The PDK used here is ASAP7 with modified .lib files: the timing, capacitance and power values were changed, while the .lef, .gds and wire RC files are unchanged. All results below are for the modified .lib, and differ from what the original PDK gives.

### config.mk
export PLATFORM = asap7
export DESIGN_NAME = uart_tx
export DESIGN_NICKNAME = d
export VERILOG_FILES = /design/src/rtl/uart_pkg.sv /design/src/rtl/uart_tx.sv
export SDC_FILE = /design/constraint.sdc
export NUM_CORES = 1
export LEC_CHECK = 0
export BUFFER_PORTS_ARGS = -buffer_cell BUFx2_ASAP7_75t_R
export CORE_UTILIZATION = 57
export CORNER = TC
export DETAILED_ROUTE_END_ITERATION = 8
export PLACE_DENSITY_LB_ADDON = 0.05
export SETUP_SLACK_MARGIN = 5.0
export SYNTH_ARGS = -nofsm -noshare
export SYNTH_HDL_FRONTEND = slang
export SYNTH_SLANG_ARGS = --single-unit
export TC_NLDM_LIB_FILES = /design/modified/asap7sc7p5t_AO_RVT_TT_nldm_211120.lib /design/modified/asap7sc7p5t_INVBUF_RVT_TT_nldm_220122.lib /design/modified/asap7sc7p5t_OA_RVT_TT_nldm_211120.lib /design/modified/asap7sc7p5t_SIMPLE_RVT_TT_nldm_211120.lib /design/modified/asap7sc7p5t_SEQ_RVT_TT_nldm_220123.lib
### constraint.sdc
# times in ps, capacitances in fF
create_clock -name clk_i -period 290 [get_ports clk_i]
set_input_delay 14.5 -clock clk_i [delete_from_list [all_inputs] [get_ports clk_i]]
set_output_delay 14.5 -clock clk_i [all_outputs]
set_load 1 [all_outputs]
### src/rtl/uart_pkg.sv
// Shared UART definitions: frame-FSM state encoding, parity helper, default width.
package uart_pkg;

    localparam int unsigned DefaultDataWidth = 8;
    localparam int unsigned ParityMaxWidth   = 64;

    typedef enum logic [2:0] {
        Idle,
        StartBit,
        DataBits,
        ParityBit,
        StopBit
    } uart_state_e;

    // Zero-extended input leaves the XOR unchanged, so one width serves every DataWidth.
    function automatic logic calc_parity(input logic [ParityMaxWidth-1:0] data,
                                         input logic                      odd);
        return (^data) ^ odd;
    endfunction

endpackage

### src/rtl/uart_tx.sv
// UART transmitter: one-deep holding register feeding a tick-paced frame shifter
// (start, LSB-first data, optional parity, 1 or 2 stop bits).
module uart_tx
    import uart_pkg::*;
#(
    parameter int unsigned DataWidth = DefaultDataWidth,
    parameter int unsigned StopBits  = 1,
    parameter int unsigned ParityEn  = 0,
    parameter int unsigned ParityOdd = 0
) (
    input  logic                 clk_i,
    input  logic                 rst_ni,
    input  logic                 tick_i,
    input  logic                 valid_i,
    output logic                 ready_o,
    input  logic [DataWidth-1:0] data_i,
    output logic                 txd_o,
    output logic                 busy_o,
    output logic                 done_o
);

    localparam int unsigned     CntW     = $clog2(DataWidth + 1);
    localparam logic [CntW-1:0] LastCnt  = CntW'(DataWidth);
    // Stop counter holds (stop bits sent - 1), so one bit covers StopBits of 1 or 2.
    localparam logic            LastStop = (StopBits > 1);
    localparam logic            OddBit   = (ParityOdd != 0);

    uart_state_e          state_q, state_d;
    logic [DataWidth-1:0] hold_q, hold_d;
    logic [DataWidth-1:0] shift_q, shift_d;
    logic                 hold_full_q, hold_full_d;
    logic [CntW-1:0]      cnt_q, cnt_d;
    logic                 stop_cnt_q, stop_cnt_d;
    logic                 parity_q, parity_d;
    logic                 txd_q, txd_d;
    logic                 done_q, done_d;
    logic                 accept;
    logic                 load;

    assign accept = valid_i && !hold_full_q;

    always_comb begin
        state_d     = state_q;
        hold_d      = hold_q;
        hold_full_d = hold_full_q;
        shift_d     = shift_q;
        cnt_d       = cnt_q;
        stop_cnt_d  = stop_cnt_q;
        parity_d    = parity_q;
        txd_d       = txd_q;
        done_d      = 1'b0;
        load        = 1'b0;

        if (accept) begin
            hold_d      = data_i;
            hold_full_d = 1'b1;
        end

        if (tick_i) begin
            unique case (state_q)
                Idle: begin
                    txd_d = 1'b1;
                    load  = hold_full_q;
                end
                StartBit: begin
                    txd_d   = shift_q[0];
                    shift_d = shift_q >> 1;
                    cnt_d   = CntW'(1);
                    state_d = DataBits;
                end
                DataBits: begin
                    if (cnt_q == LastCnt) begin
                        if (ParityEn != 0) begin
                            txd_d   = parity_q;
                            state_d = ParityBit;
                        end else begin
                            txd_d      = 1'b1;
                            stop_cnt_d = 1'b0;
                            state_d    = StopBit;
                        end
                    end else begin
                        txd_d   = shift_q[0];
                        shift_d = shift_q >> 1;
                        cnt_d   = cnt_q + CntW'(1);
                    end
                end
                ParityBit: begin
                    txd_d      = 1'b1;
                    stop_cnt_d = 1'b0;
                    state_d    = StopBit;
                end
                StopBit: begin
                    if (stop_cnt_q != LastStop) begin
                        txd_d      = 1'b1;
                        stop_cnt_d = 1'b1;
                    end else begin
                        done_d = 1'b1;
                        if (hold_full_q) begin
                            load = 1'b1;
                        end else begin
                            txd_d   = 1'b1;
                            state_d = Idle;
                        end
                    end
                end
                default: begin
                    txd_d   = 1'b1;
                    state_d = Idle;
                end
            endcase
        end

        // Shared by the Idle start and the gap-free StopBit restart; never coincides with accept.
        if (load) begin
            shift_d     = hold_q;
            hold_full_d = 1'b0;
            parity_d    = calc_parity(ParityMaxWidth'(hold_q), OddBit);
            cnt_d       = '0;
            stop_cnt_d  = 1'b0;
            txd_d       = 1'b0;
            state_d     = StartBit;
        end
    end

    always_ff @(posedge clk_i or negedge rst_ni) begin
        if (!rst_ni) begin
            state_q     <= Idle;
            hold_q      <= '0;
            hold_full_q <= 1'b0;
            shift_q     <= '0;
            cnt_q       <= '0;
            stop_cnt_q  <= 1'b0;
            parity_q    <= 1'b0;
            txd_q       <= 1'b1;
            done_q      <= 1'b0;
        end else begin
            state_q     <= state_d;
            hold_q      <= hold_d;
            hold_full_q <= hold_full_d;
            shift_q     <= shift_d;
            cnt_q       <= cnt_d;
            stop_cnt_q  <= stop_cnt_d;
            parity_q    <= parity_d;
            txd_q       <= txd_d;
            done_q      <= done_d;
        end
    end

    assign ready_o = !hold_full_q;
    assign txd_o   = txd_q;
    assign busy_o  = (state_q != Idle) || hold_full_q;
    assign done_o  = done_q;

endmodule
### asap7_excerpts/config.mk
# Some lines of asap7/config.mk
# A value set with ?= is a default, which the design's own settings replace.
export DONT_USE_CELLS          = *x1p*_ASAP7* *xp*_ASAP7*
export DONT_USE_CELLS          += SDF* ICG*
export PLACE_DENSITY ?= 0.60
export MIN_ROUTING_LAYER       ?= M2
export MIN_CLK_ROUTING_LAYER   ?= M4
export MAX_ROUTING_LAYER       ?= M7
### asap7_excerpts/tech.lef
# Some lines of asap7/lef/asap7_tech_1x_201209.lef
LAYER M2
  TYPE ROUTING ;
  DIRECTION HORIZONTAL ;
  WIDTH 0.018 ;
  PITCH 0.045 0.036 ;
END M2
LAYER M3
  TYPE ROUTING ;
  DIRECTION VERTICAL ;
  PITCH 0.036 ;
  WIDTH 0.018 ;
END M3
LAYER M4
  TYPE ROUTING ;
  DIRECTION HORIZONTAL ;
  PITCH 0.048 ;
  WIDTH 0.024 ;
END M4
LAYER M5
  TYPE ROUTING ;
  DIRECTION VERTICAL ;
  PITCH 0.048 ;
  WIDTH 0.024 ;
END M5
LAYER M6
  TYPE ROUTING ;
  DIRECTION HORIZONTAL ;
  PITCH 0.064 ;
  WIDTH 0.032 ;
END M6
LAYER M7
  TYPE ROUTING ;
  DIRECTION VERTICAL ;
  PITCH 0.064 ;
  WIDTH 0.032 ;
  TYPE ROUTING ;
  DIRECTION VERTICAL ;
END M7
# Some lines of asap7/lef/asap7sc7p5t_28_R_1x_220121a.lef
SITE asap7sc7p5t
  CLASS CORE ;
  SIZE 0.054 BY 0.270 ;
END asap7sc7p5t
### asap7_excerpts/setRC.tcl
# Some lines of asap7/setRC.tcl
# Resistance in kohm and capacitance in fF, per um of wire. Final timing uses extracted values instead.
set_layer_rc -layer M2 -resistance 4.62311E-02 -capacitance 1.84542E-01
set_layer_rc -layer M3 -resistance 3.63251E-02 -capacitance 1.53955E-01
set_layer_rc -layer M4 -resistance 2.03083E-02 -capacitance 1.89434E-01
set_layer_rc -layer M5 -resistance 1.93005E-02 -capacitance 1.71593E-01
set_layer_rc -layer M6 -resistance 1.18619E-02 -capacitance 1.76146E-01
set_layer_rc -layer M7 -resistance 1.25311E-02 -capacitance 1.47030E-01
set_wire_rc -signal -resistance 3.23151E-02 -capacitance 1.73323E-01
set_wire_rc -clock -resistance 5.13971E-02 -capacitance 1.44549E-01
### asap7_excerpts/modified/cells.lib
/* Modified .lib (not the original ASAP7 values) */
/* An excerpt, not the whole library; the values are the modified ones that the flow read. It holds,
   for a selection of cell families, the type with the most total area after synthesis of the first
   run. It also covers part of the worst setup path after layout of the first run. Some of that
   path's arcs have their delay table, with only the index points near the path's slews and loads.
   Where several tables fit an arc's edges, the slowest sets its delay; tables that set no delay on
   this path are left out. Further tables are examples, with their first few index points only. All
   files have the units and conditions of the first. Everything else is left out. */
/* /design/modified/asap7sc7p5t_AO_RVT_TT_nldm_211120.lib (modified) */
library (asap7sc7p5t_AO_RVT_TT_nldm_211120) {
  delay_model : table_lookup;
  capacitive_load_unit (1,ff);
  leakage_power_unit : "1pW";
  time_unit : "1ps";
  voltage_unit : "1V";
  nom_voltage : 0.7;
  lu_table_template (delay_template_7x7_x1) {
    variable_1 : input_net_transition;
    variable_2 : total_output_net_capacitance;
  }
  power_lut_template (power_template_7x7_x1) {
    variable_1 : input_transition_time;
    variable_2 : total_output_net_capacitance;
  }
  cell (AO21x1_ASAP7_75t_R) {
    area : 0.08748;
    leakage_power () {
      value : 120.12;
    }
    pin (Y) {
      direction : output;
      function : "(A1 * A2) + (B)";
      max_capacitance : 46.08;
      internal_power () {
        related_pin : "B";
        when : "(!A1 * !A2)";
        rise_power (power_template_7x7_x1) {
          index_1 ("5, 10");
          index_2 ("0.72, 1.44");
          values ( \
            "0.16879, 0.17556", \
            "0.161843, 0.168231" \
          );
        }
      }
    }
    pin (A1) {
      direction : input;
      capacitance : 0.644989;
    }
    pin (A2) {
      direction : input;
      capacitance : 0.661223;
    }
    pin (B) {
      direction : input;
      capacitance : 0.662055;
    }
  }
  cell (AO21x2_ASAP7_75t_R) {
    area : 0.10206;
    pin (Y) {
      direction : output;
      function : "(A1 * A2) + (B)";
      max_capacitance : 92.16;
      timing () {
        related_pin : "A1";
        timing_sense : positive_unate;
        timing_type : combinational;
        cell_fall (delay_template_7x7_x1) {
          index_1 ("20, 40, 80");
          index_2 ("5.76, 11.52");
          values ( \
            "34.7705, 43.955", \
            "40.4187, 49.6449", \
            "49.3296, 58.6389" \
          );
        }
      }
    }
    pin (A1) {
      direction : input;
      capacitance : 0.645353;
    }
    pin (A2) {
      direction : input;
      capacitance : 0.663288;
    }
    pin (B) {
      direction : input;
      capacitance : 0.664037;
    }
  }
}
/* /design/modified/asap7sc7p5t_INVBUF_RVT_TT_nldm_220122.lib (modified) */
library (asap7sc7p5t_INVBUF_RVT_TT_nldm_211120) {
  lu_table_template (delay_template_7x7_x1) {
    variable_1 : input_net_transition;
    variable_2 : total_output_net_capacitance;
  }
  cell (BUFx2_ASAP7_75t_R) {
    area : 0.0729;
    leakage_power () {
      value : 118.691;
    }
    pin (Y) {
      direction : output;
      function : "A";
      max_capacitance : 92.16;
      timing () {
        related_pin : "A";
        timing_sense : positive_unate;
        timing_type : combinational;
        cell_rise (delay_template_7x7_x1) {
          index_1 ("5, 10");
          index_2 ("1.44, 2.88, 5.76");
          values ( \
            "12.1688, 14.5512, 18.8445", \
            "13.4461, 15.7785, 20.1504" \
          );
        }
      }
    }
    pin (A) {
      direction : input;
      capacitance : 0.512908;
    }
  }
  cell (INVx1_ASAP7_75t_R) {
    area : 0.04374;
    leakage_power () {
      value : 51.6704;
    }
    pin (Y) {
      direction : output;
      function : "!A";
      max_capacitance : 46.08;
    }
    pin (A) {
      direction : input;
      capacitance : 0.657124;
    }
  }
  cell (INVx3_ASAP7_75t_R) {
    area : 0.0729;
    pin (Y) {
      direction : output;
      function : "!A";
      max_capacitance : 92.16;
      timing () {
        related_pin : "A";
        timing_sense : negative_unate;
        timing_type : combinational;
        cell_fall (delay_template_7x7_x1) {
          index_1 ("40, 80, 160");
          index_2 ("1.44, 2.88, 5.76, 11.52");
          values ( \
            "7.19506, 9.58459, 13.1935, 18.5845", \
            "9.29115, 12.6224, 17.6424, 25.0966", \
            "11.9151, 16.4524, 23.3856, 33.8164" \
          );
        }
      }
    }
    pin (A) {
      direction : input;
      capacitance : 1.87287;
    }
  }
}
/* /design/modified/asap7sc7p5t_OA_RVT_TT_nldm_211120.lib (modified) */
library (asap7sc7p5t_OA_RVT_TT_nldm_211120) {
  lu_table_template (delay_template_7x7_x1) {
    variable_1 : input_net_transition;
    variable_2 : total_output_net_capacitance;
  }
  cell (OA211x2_ASAP7_75t_R) {
    area : 0.11664;
    pin (Y) {
      direction : output;
      function : "(A1 * B * C) + (A2 * B * C)";
      max_capacitance : 92.16;
      timing () {
        related_pin : "B";
        timing_sense : positive_unate;
        timing_type : combinational;
        when : "(A1 * A2 * C)";
        cell_fall (delay_template_7x7_x1) {
          index_1 ("20, 40, 80");
          index_2 ("1.44, 2.88");
          values ( \
            "46.5575, 51.2244", \
            "55.3642, 59.9694", \
            "71.5228, 76.2557" \
          );
        }
      }
    }
    pin (A1) {
      direction : input;
      capacitance : 0.546663;
    }
    pin (A2) {
      direction : input;
      capacitance : 0.578937;
    }
    pin (B) {
      direction : input;
      capacitance : 0.441069;
    }
    pin (C) {
      direction : input;
      capacitance : 0.452988;
    }
  }
  cell (OA21x2_ASAP7_75t_R) {
    area : 0.10206;
    leakage_power () {
      value : 92.4674;
    }
    pin (Y) {
      direction : output;
      function : "(A1 * B) + (A2 * B)";
      max_capacitance : 92.16;
    }
    pin (A1) {
      direction : input;
      capacitance : 0.621246;
    }
    pin (A2) {
      direction : input;
      capacitance : 0.655078;
    }
    pin (B) {
      direction : input;
      capacitance : 0.641372;
    }
  }
}
/* /design/modified/asap7sc7p5t_SIMPLE_RVT_TT_nldm_211120.lib (modified) */
library (asap7sc7p5t_SIMPLE_RVT_TT_nldm_211120) {
  lu_table_template (delay_template_7x7_x1) {
    variable_1 : input_net_transition;
    variable_2 : total_output_net_capacitance;
  }
  power_lut_template (power_template_7x7_x1) {
    variable_1 : input_transition_time;
    variable_2 : total_output_net_capacitance;
  }
  cell (AND3x1_ASAP7_75t_R) {
    area : 0.08748;
    leakage_power () {
      value : 97.7372;
    }
    pin (Y) {
      direction : output;
      function : "(A * B * C)";
      max_capacitance : 46.08;
      timing () {
        related_pin : "A";
        timing_sense : positive_unate;
        timing_type : combinational;
        cell_rise (delay_template_7x7_x1) {
          index_1 ("5, 10, 20");
          index_2 ("0.72, 1.44");
          values ( \
            "23.4364, 27.4836", \
            "24.8229, 28.9207", \
            "27.8897, 31.8696" \
          );
        }
      }
      internal_power () {
        related_pin : "C";
        rise_power (power_template_7x7_x1) {
          index_1 ("5, 10, 20");
          index_2 ("0.72, 1.44");
          values ( \
            "0.159609, 0.166571", \
            "0.15436, 0.161003", \
            "0.146622, 0.15265" \
          );
        }
      }
    }
    pin (A) {
      direction : input;
      capacitance : 0.495394;
    }
    pin (B) {
      direction : input;
      capacitance : 0.464533;
    }
    pin (C) {
      direction : input;
      capacitance : 0.463924;
    }
  }
  cell (NAND2x1_ASAP7_75t_R) {
    area : 0.08748;
    leakage_power () {
      value : 53.8289;
    }
    pin (Y) {
      direction : output;
      function : "(!A) + (!B)";
      max_capacitance : 46.08;
      timing () {
        related_pin : "A";
        timing_sense : negative_unate;
        timing_type : combinational;
        cell_rise (delay_template_7x7_x1) {
          index_1 ("5, 10");
          index_2 ("0.72, 1.44");
          values ( \
            "8.50922, 10.9399", \
            "9.91585, 12.4263" \
          );
        }
      }
    }
    pin (A) {
      direction : input;
      capacitance : 1.16842;
    }
    pin (B) {
      direction : input;
      capacitance : 1.16859;
    }
  }
  cell (NOR2x1_ASAP7_75t_R) {
    area : 0.08748;
    leakage_power () {
      value : 56.6233;
    }
    pin (Y) {
      direction : output;
      function : "(!A * !B)";
      max_capacitance : 46.08;
      timing () {
        related_pin : "A";
        timing_sense : negative_unate;
        timing_type : combinational;
        cell_rise (delay_template_7x7_x1) {
          index_1 ("5, 10, 20");
          index_2 ("0.72, 1.44, 2.88");
          values ( \
            "8.45149, 11.0064, 16.0395", \
            "9.82071, 12.3957, 17.455", \
            "11.9946, 14.86, 19.9464" \
          );
        }
      }
    }
    pin (A) {
      direction : input;
      capacitance : 0.901224;
    }
    pin (B) {
      direction : input;
      capacitance : 0.915462;
    }
  }
  cell (OR4x1_ASAP7_75t_R) {
    area : 0.10206;
    leakage_power () {
      value : 49.7431;
    }
    pin (Y) {
      direction : output;
      function : "(A) + (B) + (C) + (D)";
      max_capacitance : 46.08;
      timing () {
        related_pin : "B";
        timing_sense : positive_unate;
        timing_type : combinational;
        cell_fall (delay_template_7x7_x1) {
          index_1 ("10, 20");
          index_2 ("1.44, 2.88, 5.76");
          values ( \
            "44.1661, 51.5526, 63.9137", \
            "46.5967, 53.9824, 66.3532" \
          );
        }
      }
    }
    pin (A) {
      direction : input;
      capacitance : 0.47694;
    }
    pin (B) {
      direction : input;
      capacitance : 0.441484;
    }
    pin (C) {
      direction : input;
      capacitance : 0.438222;
    }
    pin (D) {
      direction : input;
      capacitance : 0.453786;
    }
  }
  cell (TIEHIx1_ASAP7_75t_R) {
    area : 0.04374;
    leakage_power () {
      value : 0.508563;
    }
    pin (H) {
      direction : output;
      function : "1";
    }
  }
}
/* /design/modified/asap7sc7p5t_SEQ_RVT_TT_nldm_220123.lib (modified) */
library (asap7sc7p5t_SEQ_RVT_TT_nldm_220123) {
  lu_table_template (delay_template_7x7) {
    variable_1 : input_net_transition;
    variable_2 : total_output_net_capacitance;
  }
  power_lut_template (passive_power_template_7x1) {
    variable_1 : input_transition_time;
  }
  cell (DFFASRHQNx1_ASAP7_75t_R) {
    area : 0.37908;
    leakage_power () {
      value : 144.278;
    }
    pin (QN) {
      direction : output;
      function : "IQN";
      max_capacitance : 46.08;
      timing () {
        related_pin : "CLK";
        timing_sense : non_unate;
        timing_type : rising_edge;
        cell_rise (delay_template_7x7) {
          index_1 ("20, 40");
          index_2 ("1.44, 2.88, 5.76");
          values ( \
            "61.5683, 70.0939, 84.197", \
            "67.1315, 75.668, 89.7751" \
          );
        }
      }
    }
    pin (CLK) {
      direction : input;
      capacitance : 0.416609;
      internal_power () {
        when : "(!D * !RESETN * !SETN * !QN)";
        rise_power (passive_power_template_7x1) {
          index_1 ("5, 10, 20");
          values ( \
            "0.477955, 0.472753, 0.464018" \
          );
        }
      }
    }
    pin (D) {
      direction : input;
      capacitance : 0.505511;
    }
    pin (RESETN) {
      direction : input;
      capacitance : 0.665811;
    }
    pin (SETN) {
      direction : input;
      capacitance : 0.971505;
    }
    ff (IQN,IQNN) {
      clear : "!SETN";
      clocked_on : "CLK";
      next_state : "!D";
      preset : "!RESETN";
    }
  }
}
Results with the modified .lib:
# ---- Word level (Yosys, flattened, before mapping)
# Cells that the tools add are included.
dict set report totals {
  regBits 27
}
dict set report op_classes {
  addsub 1
  n_eq_ne 11
  n_mux 34
  reduce_logical 13
}
# operator n
set ops {}
lappend ops {{2-to-1 mux 8 bit} 3}
lappend ops {{2-to-1 mux 1 bit} 17}
lappend ops {{case mux 8 bit (2 select lines)} 1}
lappend ops {{2-to-1 mux 3 bit} 5}
lappend ops {{case mux 3 bit (5 select lines)} 1}
lappend ops {{2-to-1 mux 4 bit} 3}
lappend ops {{inequality test 3 bit (second input constant)} 4}
lappend ops {{case mux 4 bit (2 select lines)} 1}
lappend ops {{equality test 3 x 2 -> 1 bit (second input constant)} 2}
lappend ops {{case mux 1 bit (3 select lines)} 2}
lappend ops {{AND reduction 3 bit} 2}
lappend ops {{nonzero test 3 bit} 2}
lappend ops {{AND reduction 5 bit} 1}
lappend ops {{adder 4 x 1 -> 4 bit (second input constant)} 1}
lappend ops {{equality test 4 bit (second input constant)} 1}
lappend ops {{inequality test 4 bit (second input constant)} 1}
lappend ops {{nonzero test 2 bit} 2}
lappend ops {{nonzero test 4 bit} 1}
lappend ops {{equality test 3 x 1 -> 1 bit (second input constant)} 1}
lappend ops {{equality test 3 bit (second input constant)} 1}
lappend ops {{logical NOT 3 bit} 1}
lappend ops {{inequality test 2 bit (second input constant)} 1}
lappend ops {{case mux 1 bit (2 select lines)} 1}
lappend ops {{AND reduction 2 bit} 1}
lappend ops {{3 further kinds} 3}

# ---- Depth between registers and ports, before layout
# Gate-level depths: netlist of the first run.
dict set report depth {
  depth_word 6
  mapped_depth 6
}

# ---- Worst setup path after synthesis of the first run
# No wires, ideal clock.
dict set report synth_timing {
  kind {flip-flop to flip-flop}
  from {register cnt_q[0]}
  to {register txd_q (netlist: txd_o)}
  setup_ps 22.1
  arrival_time_ps 221.2
  required_ps 267.9
  slack_ps 46.6
  stages_incl_launch_ff 6
  path_buffers 0
  synth_period_minus_slack_ps 243.4
  cell_sequence {DFFASRHQNx1 > INVx3 > OR4x1 > AO21x2 > OA211x2 > AOI21x1}
}
dict set report synth_between {
  elab_chain_cells 5
}
# element line
set synth_lines {}
lappend synth_lines {{from (decl)} uart_tx.sv:32} ;# logic [CntW-1:0] cnt_q, cnt_d;
lappend synth_lines {{from (signal assigned)} uart_tx.sv:141} ;# cnt_q <= cnt_d;
lappend synth_lines {{equality test 4 bit} uart_tx.sv:72} ;# if (cnt_q == LastCnt) begin
lappend synth_lines {{2-to-1 mux 1 bit} uart_tx.sv:72}
lappend synth_lines {{case mux 1 bit (3 select lines)} uart_tx.sv:60} ;# unique case (state_q)
lappend synth_lines {{2-to-1 mux 1 bit} uart_tx.sv:59} ;# if (tick_i) begin
lappend synth_lines {{2-to-1 mux 1 bit} uart_tx.sv:114} ;# if (load) begin
lappend synth_lines {{to (signal assigned)} uart_tx.sv:144} ;# txd_q <= txd_d;
lappend synth_lines {{to (decl)} uart_tx.sv:35} ;# logic txd_q, txd_d;
# Every way passes these cells. The select of a mux whose other input is x is not followed.
# A chain may end at the register's enable or synchronous reset.

# ---- Final worst setup path of the first run
# Same ends and word-level chain as after synthesis.

# ---- The excerpt's cells in the synthesized netlist of the first run
# cell n area_um2
set synth_cells_by_type {}
lappend synth_cells_by_type {DFFASRHQNx1 26 9.856}
lappend synth_cells_by_type {AND3x1 19 1.662}
lappend synth_cells_by_type {AO21x1 15 1.312}
lappend synth_cells_by_type {NAND2x1 12 1.050}
lappend synth_cells_by_type {OA21x2 9 0.919}
lappend synth_cells_by_type {INVx1 13 0.569}
lappend synth_cells_by_type {BUFx2 4 0.292}
lappend synth_cells_by_type {NOR2x1 2 0.175}
lappend synth_cells_by_type {OA211x2 1 0.117}
lappend synth_cells_by_type {AO21x2 1 0.102}
lappend synth_cells_by_type {OR4x1 1 0.102}
lappend synth_cells_by_type {INVx3 1 0.073}
lappend synth_cells_by_type {TIEHIx1 1 0.044}
lappend synth_cells_by_type {{other types (9)} 22 2.391}
lappend synth_cells_by_type {total 127 18.662}

# ---- Worst setup path after layout of the first run, arc by arc
# Loads are pin plus wire capacitance. Wire resistance can move a delay away from a plain table lookup.
dict set report layout_path_start {
  kind {flip-flop to flip-flop}
  launch_clk_at_ps 33.3
}
# cell pins edge_in_out wire_delay_in_ps input_transition_ps load_fF arc_delay_ps
set layout_arcs {}
lappend layout_arcs {DFFASRHQNx1 {CLK -> QN} {rise -> rise} 0.0 27.2 4.25 78.7}
lappend layout_arcs {INVx3 {A -> Y} {rise -> fall} 0.3 52.5 3.23 10.9}
lappend layout_arcs {OR4x1 {B -> Y} {fall -> fall} 0.2 12.6 2.83 51.8}
lappend layout_arcs {AO21x2 {A1 -> Y} {fall -> fall} 0.3 32.7 6.59 39.1}
lappend layout_arcs {OA211x2 {B -> Y} {fall -> fall} 0.3 27.4 1.39 49.6}
lappend layout_arcs {AOI21x1 {B -> Y} {fall -> rise} 0.1 17.6 0.65 12.5}
dict set report layout_capture {
  arrival_time_ps 277.2
  required_ps 309.1
  slack_ps 31.9
}

Results with the modified .lib:
==> flow_summary.json, run 1 <==
{
  "ant_nets": 0,
  "die_area_um2": 59.6,
  "cp_max_fo": 10,
  "m4WireLength_um": 30,
  "setup_tns_ps": 0,
  "outcome": "finished, final reports clean",
  "criticalPathCategory": "flip-flop to flip-flop",
  "rr_startpoint": "cnt_q[0]",
  "finalCriticalPeriod_ps": 258,
  "worstPathRequired_ps": 309,
  "drt-m2-wl_um": 109,
  "setup_ws_ps": 31.9,
  "hold_viol_final": 0,
  "hold_path_end": "hold_full_q",
  "place_ws_ps": 32.3,
  "synth_ff_type": "DFFASRHQNx1",
  "rsz0062_at_grt": "false",
  "hold_depth": 2,
  "vias": 1348,
  "first_pass_iters": 2,
  "clock-sinks": 26,
  "grt_max_degree": 26,
  "ioPinCount": 16,
  "report.final.slew_viol_count": 0,
  "cts_setup_buffers": 0,
  "vias_per_cell": 6.10,
  "finalWirelength_um": 329,
  "reg2reg_depth": 5,
  "timing.fmax_mhz": 3870,
  "place_hpwl_um": 234,
  "fin_nets": 194,
  "fin_crit_sh_pct": 89.0,
  "drtIter0Drc": 16,
  "dr_wl_m3_um": 180,
  "holdWs_ps": 0.335,
  "reg2reg_slack_ps": 32,
  "die_h_um": 7.72,
  "cts_root_buf": "BUFx2",
  "ys_seq_elements": 26,
  "r2r_end": "txd_o",
  "ys_seq_area_share_pct": 52.8,
  "ir_drop_uv": 18700,
  "antennaDiodeCount": 0,
  "multi_input_area_um2": 7.65,
  "yosys_warnings": 1,
  "tightestPinTransition_ps": 123,
  "grt_pass1_wl_um": 573,
  "mappedNetlistArea_um2": 18.7,
  "overflow": 0,
  "cp_data_arrival_time_ps": 277,
  "h-tree-depth": 1,
  "die_x_um": 7.72,
  "drc": 0,
  "power_density_nw_per_um2": 33600,
  "core_um2": 30.6,
  "start_util_pct": 61.0,
  "hp-start": "valid_i",
  "slew_headroom_pct": 61.6,
  "drive_above_1_share_pct": 28.2,
  "grt.total_usage_pct": 7.39,
  "clk_latency_ps": 34,
  "async_flop_share_pct": 100,
  "cts_tree": "done",
  "fin_area_um2": 23.1,
  "leakage_nw": 11.1,
  "std_cell_rows": 20,
  "maxCapViolCount": 0,
  "syn_inst": 127,
  "skew_ps": 3.38,
  "routedWlPerCell_um": 1.49,
  "syn_area_per_cell_um2": 0.147,
  "regArea_um2": 9.86,
  "clock_path_buffers": 2,
  "setup_violations": 0,
  "gp_congestion": 0.496,
  "numCtsBuffers": 3,
  "fillers": 164,
  "final_util_pct": 75.6,
  "holdCritPathClass": "primary input to flip-flop",
  "io_buffers": 15,
  "area_delta_synth_final_pct": 24.0,
  "endpoint_kind": "flip-flop",
  "cp-start-kind": "flip-flop",
  "cts.clk_slew.worst_paths_ps": 28,
  "grt_pass1_vias": 1312,
  "ys_types": 22,
  "post_dp_cell_area_um2": 21.9
}
==> worst max-delay path by stage <==
| stage | endpoint | start | slack [ps] |
|---|---|---|---|
| finish | txd_o | cnt_q[0] | 32 |
| global route | txd_o | cnt_q[0] | 26 |
| CTS | txd_o | cnt_q[0] | 33 |
| detailed placement | txd_o | cnt_q[0] | 32 |
| global placement | txd_o | cnt_q[0] | 39 |
| floorplan | txd_o | cnt_q[0] | 47 |
==> critical path, stage by stage (launching register included) <==
cell and delay, ps:
DFFASRHQNx1 79, INVx3 11, OR4x1 52, AO21x2 39, OA211x2 50, AOI21x1 13
==> sequential cells by signal (all words and copies together) (netlist names) <==
name and flops:
shift_q 8, state_q 3, hold_full_q 1, cnt_q 4, txd_o 1, hold_q 8
done_o 1
==> metrics by stage <==
| step | power, mW | instances |
|---|---|---|
| 2_1_floorplan | 0.661 | 152 |
| 3_3_place_gp | 0.698 | 205 |
| 3_5_place_dp | 0.704 | 205 |
| 4_1_cts | 0.777 | 221 |
| 5_1_grt | 0.796 | 221 |
| 6_report | 0.777 | 221 |
==> cell usage after synthesis, types with 2 or more instances <==
master / number / area share [%]
AOI21x1: 8 / 5.0
BUFx2: 4 / 1.6
INVx1: 13 / 3.0
NAND2x1: 12 / 5.6
NOR2x1: 2 / 0.94
AO32x1: 4 / 2.5
OA21x2: 9 / 4.9
AND3x1: 19 / 8.9
DFFASRHQNx1: 26 / 53
AND4x1: 3 / 1.6
AND2x2: 2 / 0.94
AO21x1: 15 / 7.0
==> cell type report <==
type | count | area share (%)
Sequential cell | 26 | 42.6
Multi-Input combinational cell | 80 | 33.1
Timing Repair Buffer | 30 | 9.64
Tap cell | 40 | 5.04
Tie cell | 26 | 4.91
Inverter | 15 | 3.02
Clock buffer | 4 | 1.70
==> per-layer routing <==
layer / vias up / share of wire [%] / global-route usage [%]
M7: - / 0 / 0
M6: 0 / 0 / 0
M5: 0 / 2.7 / 2.36
M4: 15 / 9.1 / 2.03
M3: 77 / 55 / 16.8
M2: 737 / 33 / 14.6
M1: 519 / - / -
==> power breakdown <==
group / switching (mW) / total, mW / internal, mW / leakage, nW
Combinational: 0.125 / 0.337 / 0.212 / 8.35
Clock: 0.0283 / 0.0732 / 0.0448 / 0.386
Sequential: 0.0457 / 0.367 / 0.321 / 2.38
Total: 0.199 / 0.777 / 0.578 / 11.1
==> layout by cell type (no fill, tap or decap) <==
cell type and instances:
AND4x1 3, AND3x2 1, AND3x1 19, AO21x2 1, AO22x2 1, OA211x2 1, BUFx8 1, NOR2x1 2
DFFASRHQNx1 26, AO21x1 15, OA21x2 9, AO32x1 4, INVx1 13, INVx2 1, BUFx3 3, NAND2x1 12
AOI21x1 8, AND2x2 2, OR4x1 1, INVx3 1, OR3x1 1, BUFx2 30, TIEHIx1 26
==> repair_timing <==
action                                 in CTS  in global routing
gates resized for setup                     0                  0
hold buffers                               12                  0
endpoints found under the hold margin      33                  0
==> cells by family after synthesis <==
kind of cell	after synthesis	synth area share, %
flip-flops	26	52.8
AND/OR/NAND/NOR	41	19.6
AO/OA/AOI/OAI	39	21.4
other	1	0.234
buffers and inverters	20	5.94
No activity file was read; power rests on OpenSTA's default activity.
==> run 2, diff against run 1 <==
--- a/config.mk
+++ b/config.mk
@@ -6,9 +6,11 @@
 export NUM_CORES = 1
 export LEC_CHECK = 0
 export BUFFER_PORTS_ARGS = -buffer_cell BUFx2_ASAP7_75t_R
+export CORE_MARGIN = 2.5
 export CORE_UTILIZATION = 57
 export CORNER = TC
 export DETAILED_ROUTE_END_ITERATION = 8
+export HOLD_SLACK_MARGIN = 10.0
 export PLACE_DENSITY_LB_ADDON = 0.05
 export SETUP_SLACK_MARGIN = 5.0
 export SYNTH_ARGS = -nofsm -noshare
Results with the modified .lib:
==> flow_summary.json, run 2 (same netlist as run 1, synthesis figures left out) <==
{
  "worstPathRequired_ps": 309,
  "reg2reg_slack_ps": 33,
  "routedWlPerCell_um": 1.55,
  "place_hpwl_um": 259,
  "grt_pass1_wl_um": 600,
  "worstPathCellList": "INVx3 -> OR4x1 -> AO21x2 -> OA211x2 -> AOI21x1",
  "io_buffers": 15,
  "die_x_um": 10.7,
  "timing.fmax_mhz": 3890,
  "die_h_um": 10.7,
  "cp_slowest_cell": "DFFASRHQNx1",
  "clock_path_buffers": 2,
  "overflow": 0,
  "critPathTopFamily": "compound AO/OA/AOI/OAI gates",
  "hold_viol_final": 0,
  "ir_drop_uv": 16600,
  "grt.total_usage_pct": 3.95,
  "core_um2": 30.6,
  "cp-start-kind": "flip-flop",
  "gp_congestion": 0.485,
  "numCtsBuffers": 3,
  "grt_pass1_vias": 1312,
  "top_regs": "hold_q: 8 flops, shift_q: 8 flops, cnt_q: 4 flops",
  "vias": 1380,
  "std_cell_rows": 20,
  "grt_max_degree": 27,
  "leakage_nw": 11.4,
  "skew_ps": 3.22,
  "finalCriticalPeriod_ps": 257,
  "final_util_pct": 76.9,
  "clk_latency_ps": 34,
  "antennaDiodeCount": 0,
  "drive_above_1_share_pct": 30.9,
  "cts_setup_buffers": 0,
  "start_util_pct": 61.0,
  "area_delta_synth_final_pct": 26.2,
  "h-tree-depth": 1,
  "reg2reg_depth": 5,
  "ioPinCount": 16,
  "clock-sinks": 26,
  "slew_headroom_pct": 62.1,
  "criticalPathCategory": "flip-flop to flip-flop",
  "drc": 0,
  "drtIter0Drc": 17,
  "ant_nets": 0,
  "final_common_cell": "BUFx2",
  "holdWs_ps": 9.40,
  "vias_per_cell": 6.05,
  "setup_tns_ps": 0,
  "rsz0062_at_grt": "false",
  "fin_cells": 228,
  "cp_data_arrival_time_ps": 276,
  "cp.buffers_inverters": 1,
  "first_pass_iters": 2,
  "holdCritPathClass": "primary input to asynchronous set/reset pin",
  "cp_max_fo": 10,
  "die_area_um2": 115,
  "cts_root_buf": "BUFx2",
  "layout_common_cells": "BUFx2 (38), DFFASRHQNx1 (26), TIEHIx1 (26), AND3x1 (19), AO21x1 (15)",
  "r2r_end": "txd_o",
  "report.final.slew_viol_count": 0,
  "tightestPinTransition_ps": 121,
  "maxCapViolCount": 0,
  "outcome": "finished, final reports clean",
  "finalWirelength_um": 353,
  "setup_violations": 0,
  "cts_tree": "done",
  "slowest_delay_ps": 79,
  "fin_nets": 202,
  "cts.clk_slew.worst_paths_ps": 27,
  "place_inst": 205,
  "endpoint_kind": "flip-flop",
  "fin_crit_sh_pct": 88.7,
  "cp.depth": 5,
  "power_density_nw_per_um2": 32100,
  "rr_startpoint": "cnt_q[0]"
}
run 2: cell types whose count changed in the layout (fill, tap and decap cells not counted), sizes merged:
cell / change
BUF: +7
run 2: metrics by stage:
stage	cell area, um^2	worst slack (ps)	total power, mW
4_1_cts	23.1	33.7	0.755
6_report	23.5	32.7	0.756
3_5_place_dp	21.9	32.9	0.705
2_1_floorplan	19.8	46.6	0.661
5_1_grt	23.5	27.6	0.775
3_3_place_gp	21.9	39.3	0.699
run 2: power by group:
group	internal, mW	leakage, nW	switching [mW]
registers	0.321	2.38	0.0460
logic	0.215	8.83	0.125
clock network	0.0220	0.178	0.0272
run 2: final cells by class:
cell class	count	area [um^2]
Clock buffer	3	0.219
Fill cell	151	7.07
Inverter	15	0.700
Multi-Input combinational cell	80	7.65
Sequential cell	26	9.86
Tap cell	40	1.17
Tie cell	26	1.14
Timing Repair Buffer	38	2.81
run 2: layer usage:
| layer | part of all wire (%) | vias up | wire, um | GRT usage, % |
|---|---|---|---|---|
| M1 | - | 534 | - | - |
| M5 | 2.8 | 0 | 10 | 1.34 |
| M7 | 0 | - | 0 | 0 |
| M2 | 34 | 756 | 120 | 7.91 |
| M4 | 9.6 | 11 | 34 | 1.78 |
| M3 | 53 | 79 | 188 | 8.19 |
| M6 | 0 | 0 | 0 | 0 |
run 2: worst max-delay path by stage:
stage / from / to / slack, ps
after floorplan: cnt_q[0] / txd_o / 47
after global placement: cnt_q[0] / txd_o / 39
after detailed placement: cnt_q[0] / txd_o / 33
after CTS: cnt_q[0] / txd_o / 34
after global routing: cnt_q[0] / txd_o / 28
final: cnt_q[0] / txd_o / 33
run 2: repair_timing:
item	CTS	global route
endpoints found under the hold margin	36	6
gates resized for setup	0	0
hold buffers	14	6
run 2: worst reg2reg max path: stages, from the launching register on:
cell         delay [ps]
DFFASRHQNx1          79
INVx3                11
OR4x1                51
AO21x2               39
OA211x2              51
AOI21x1              13
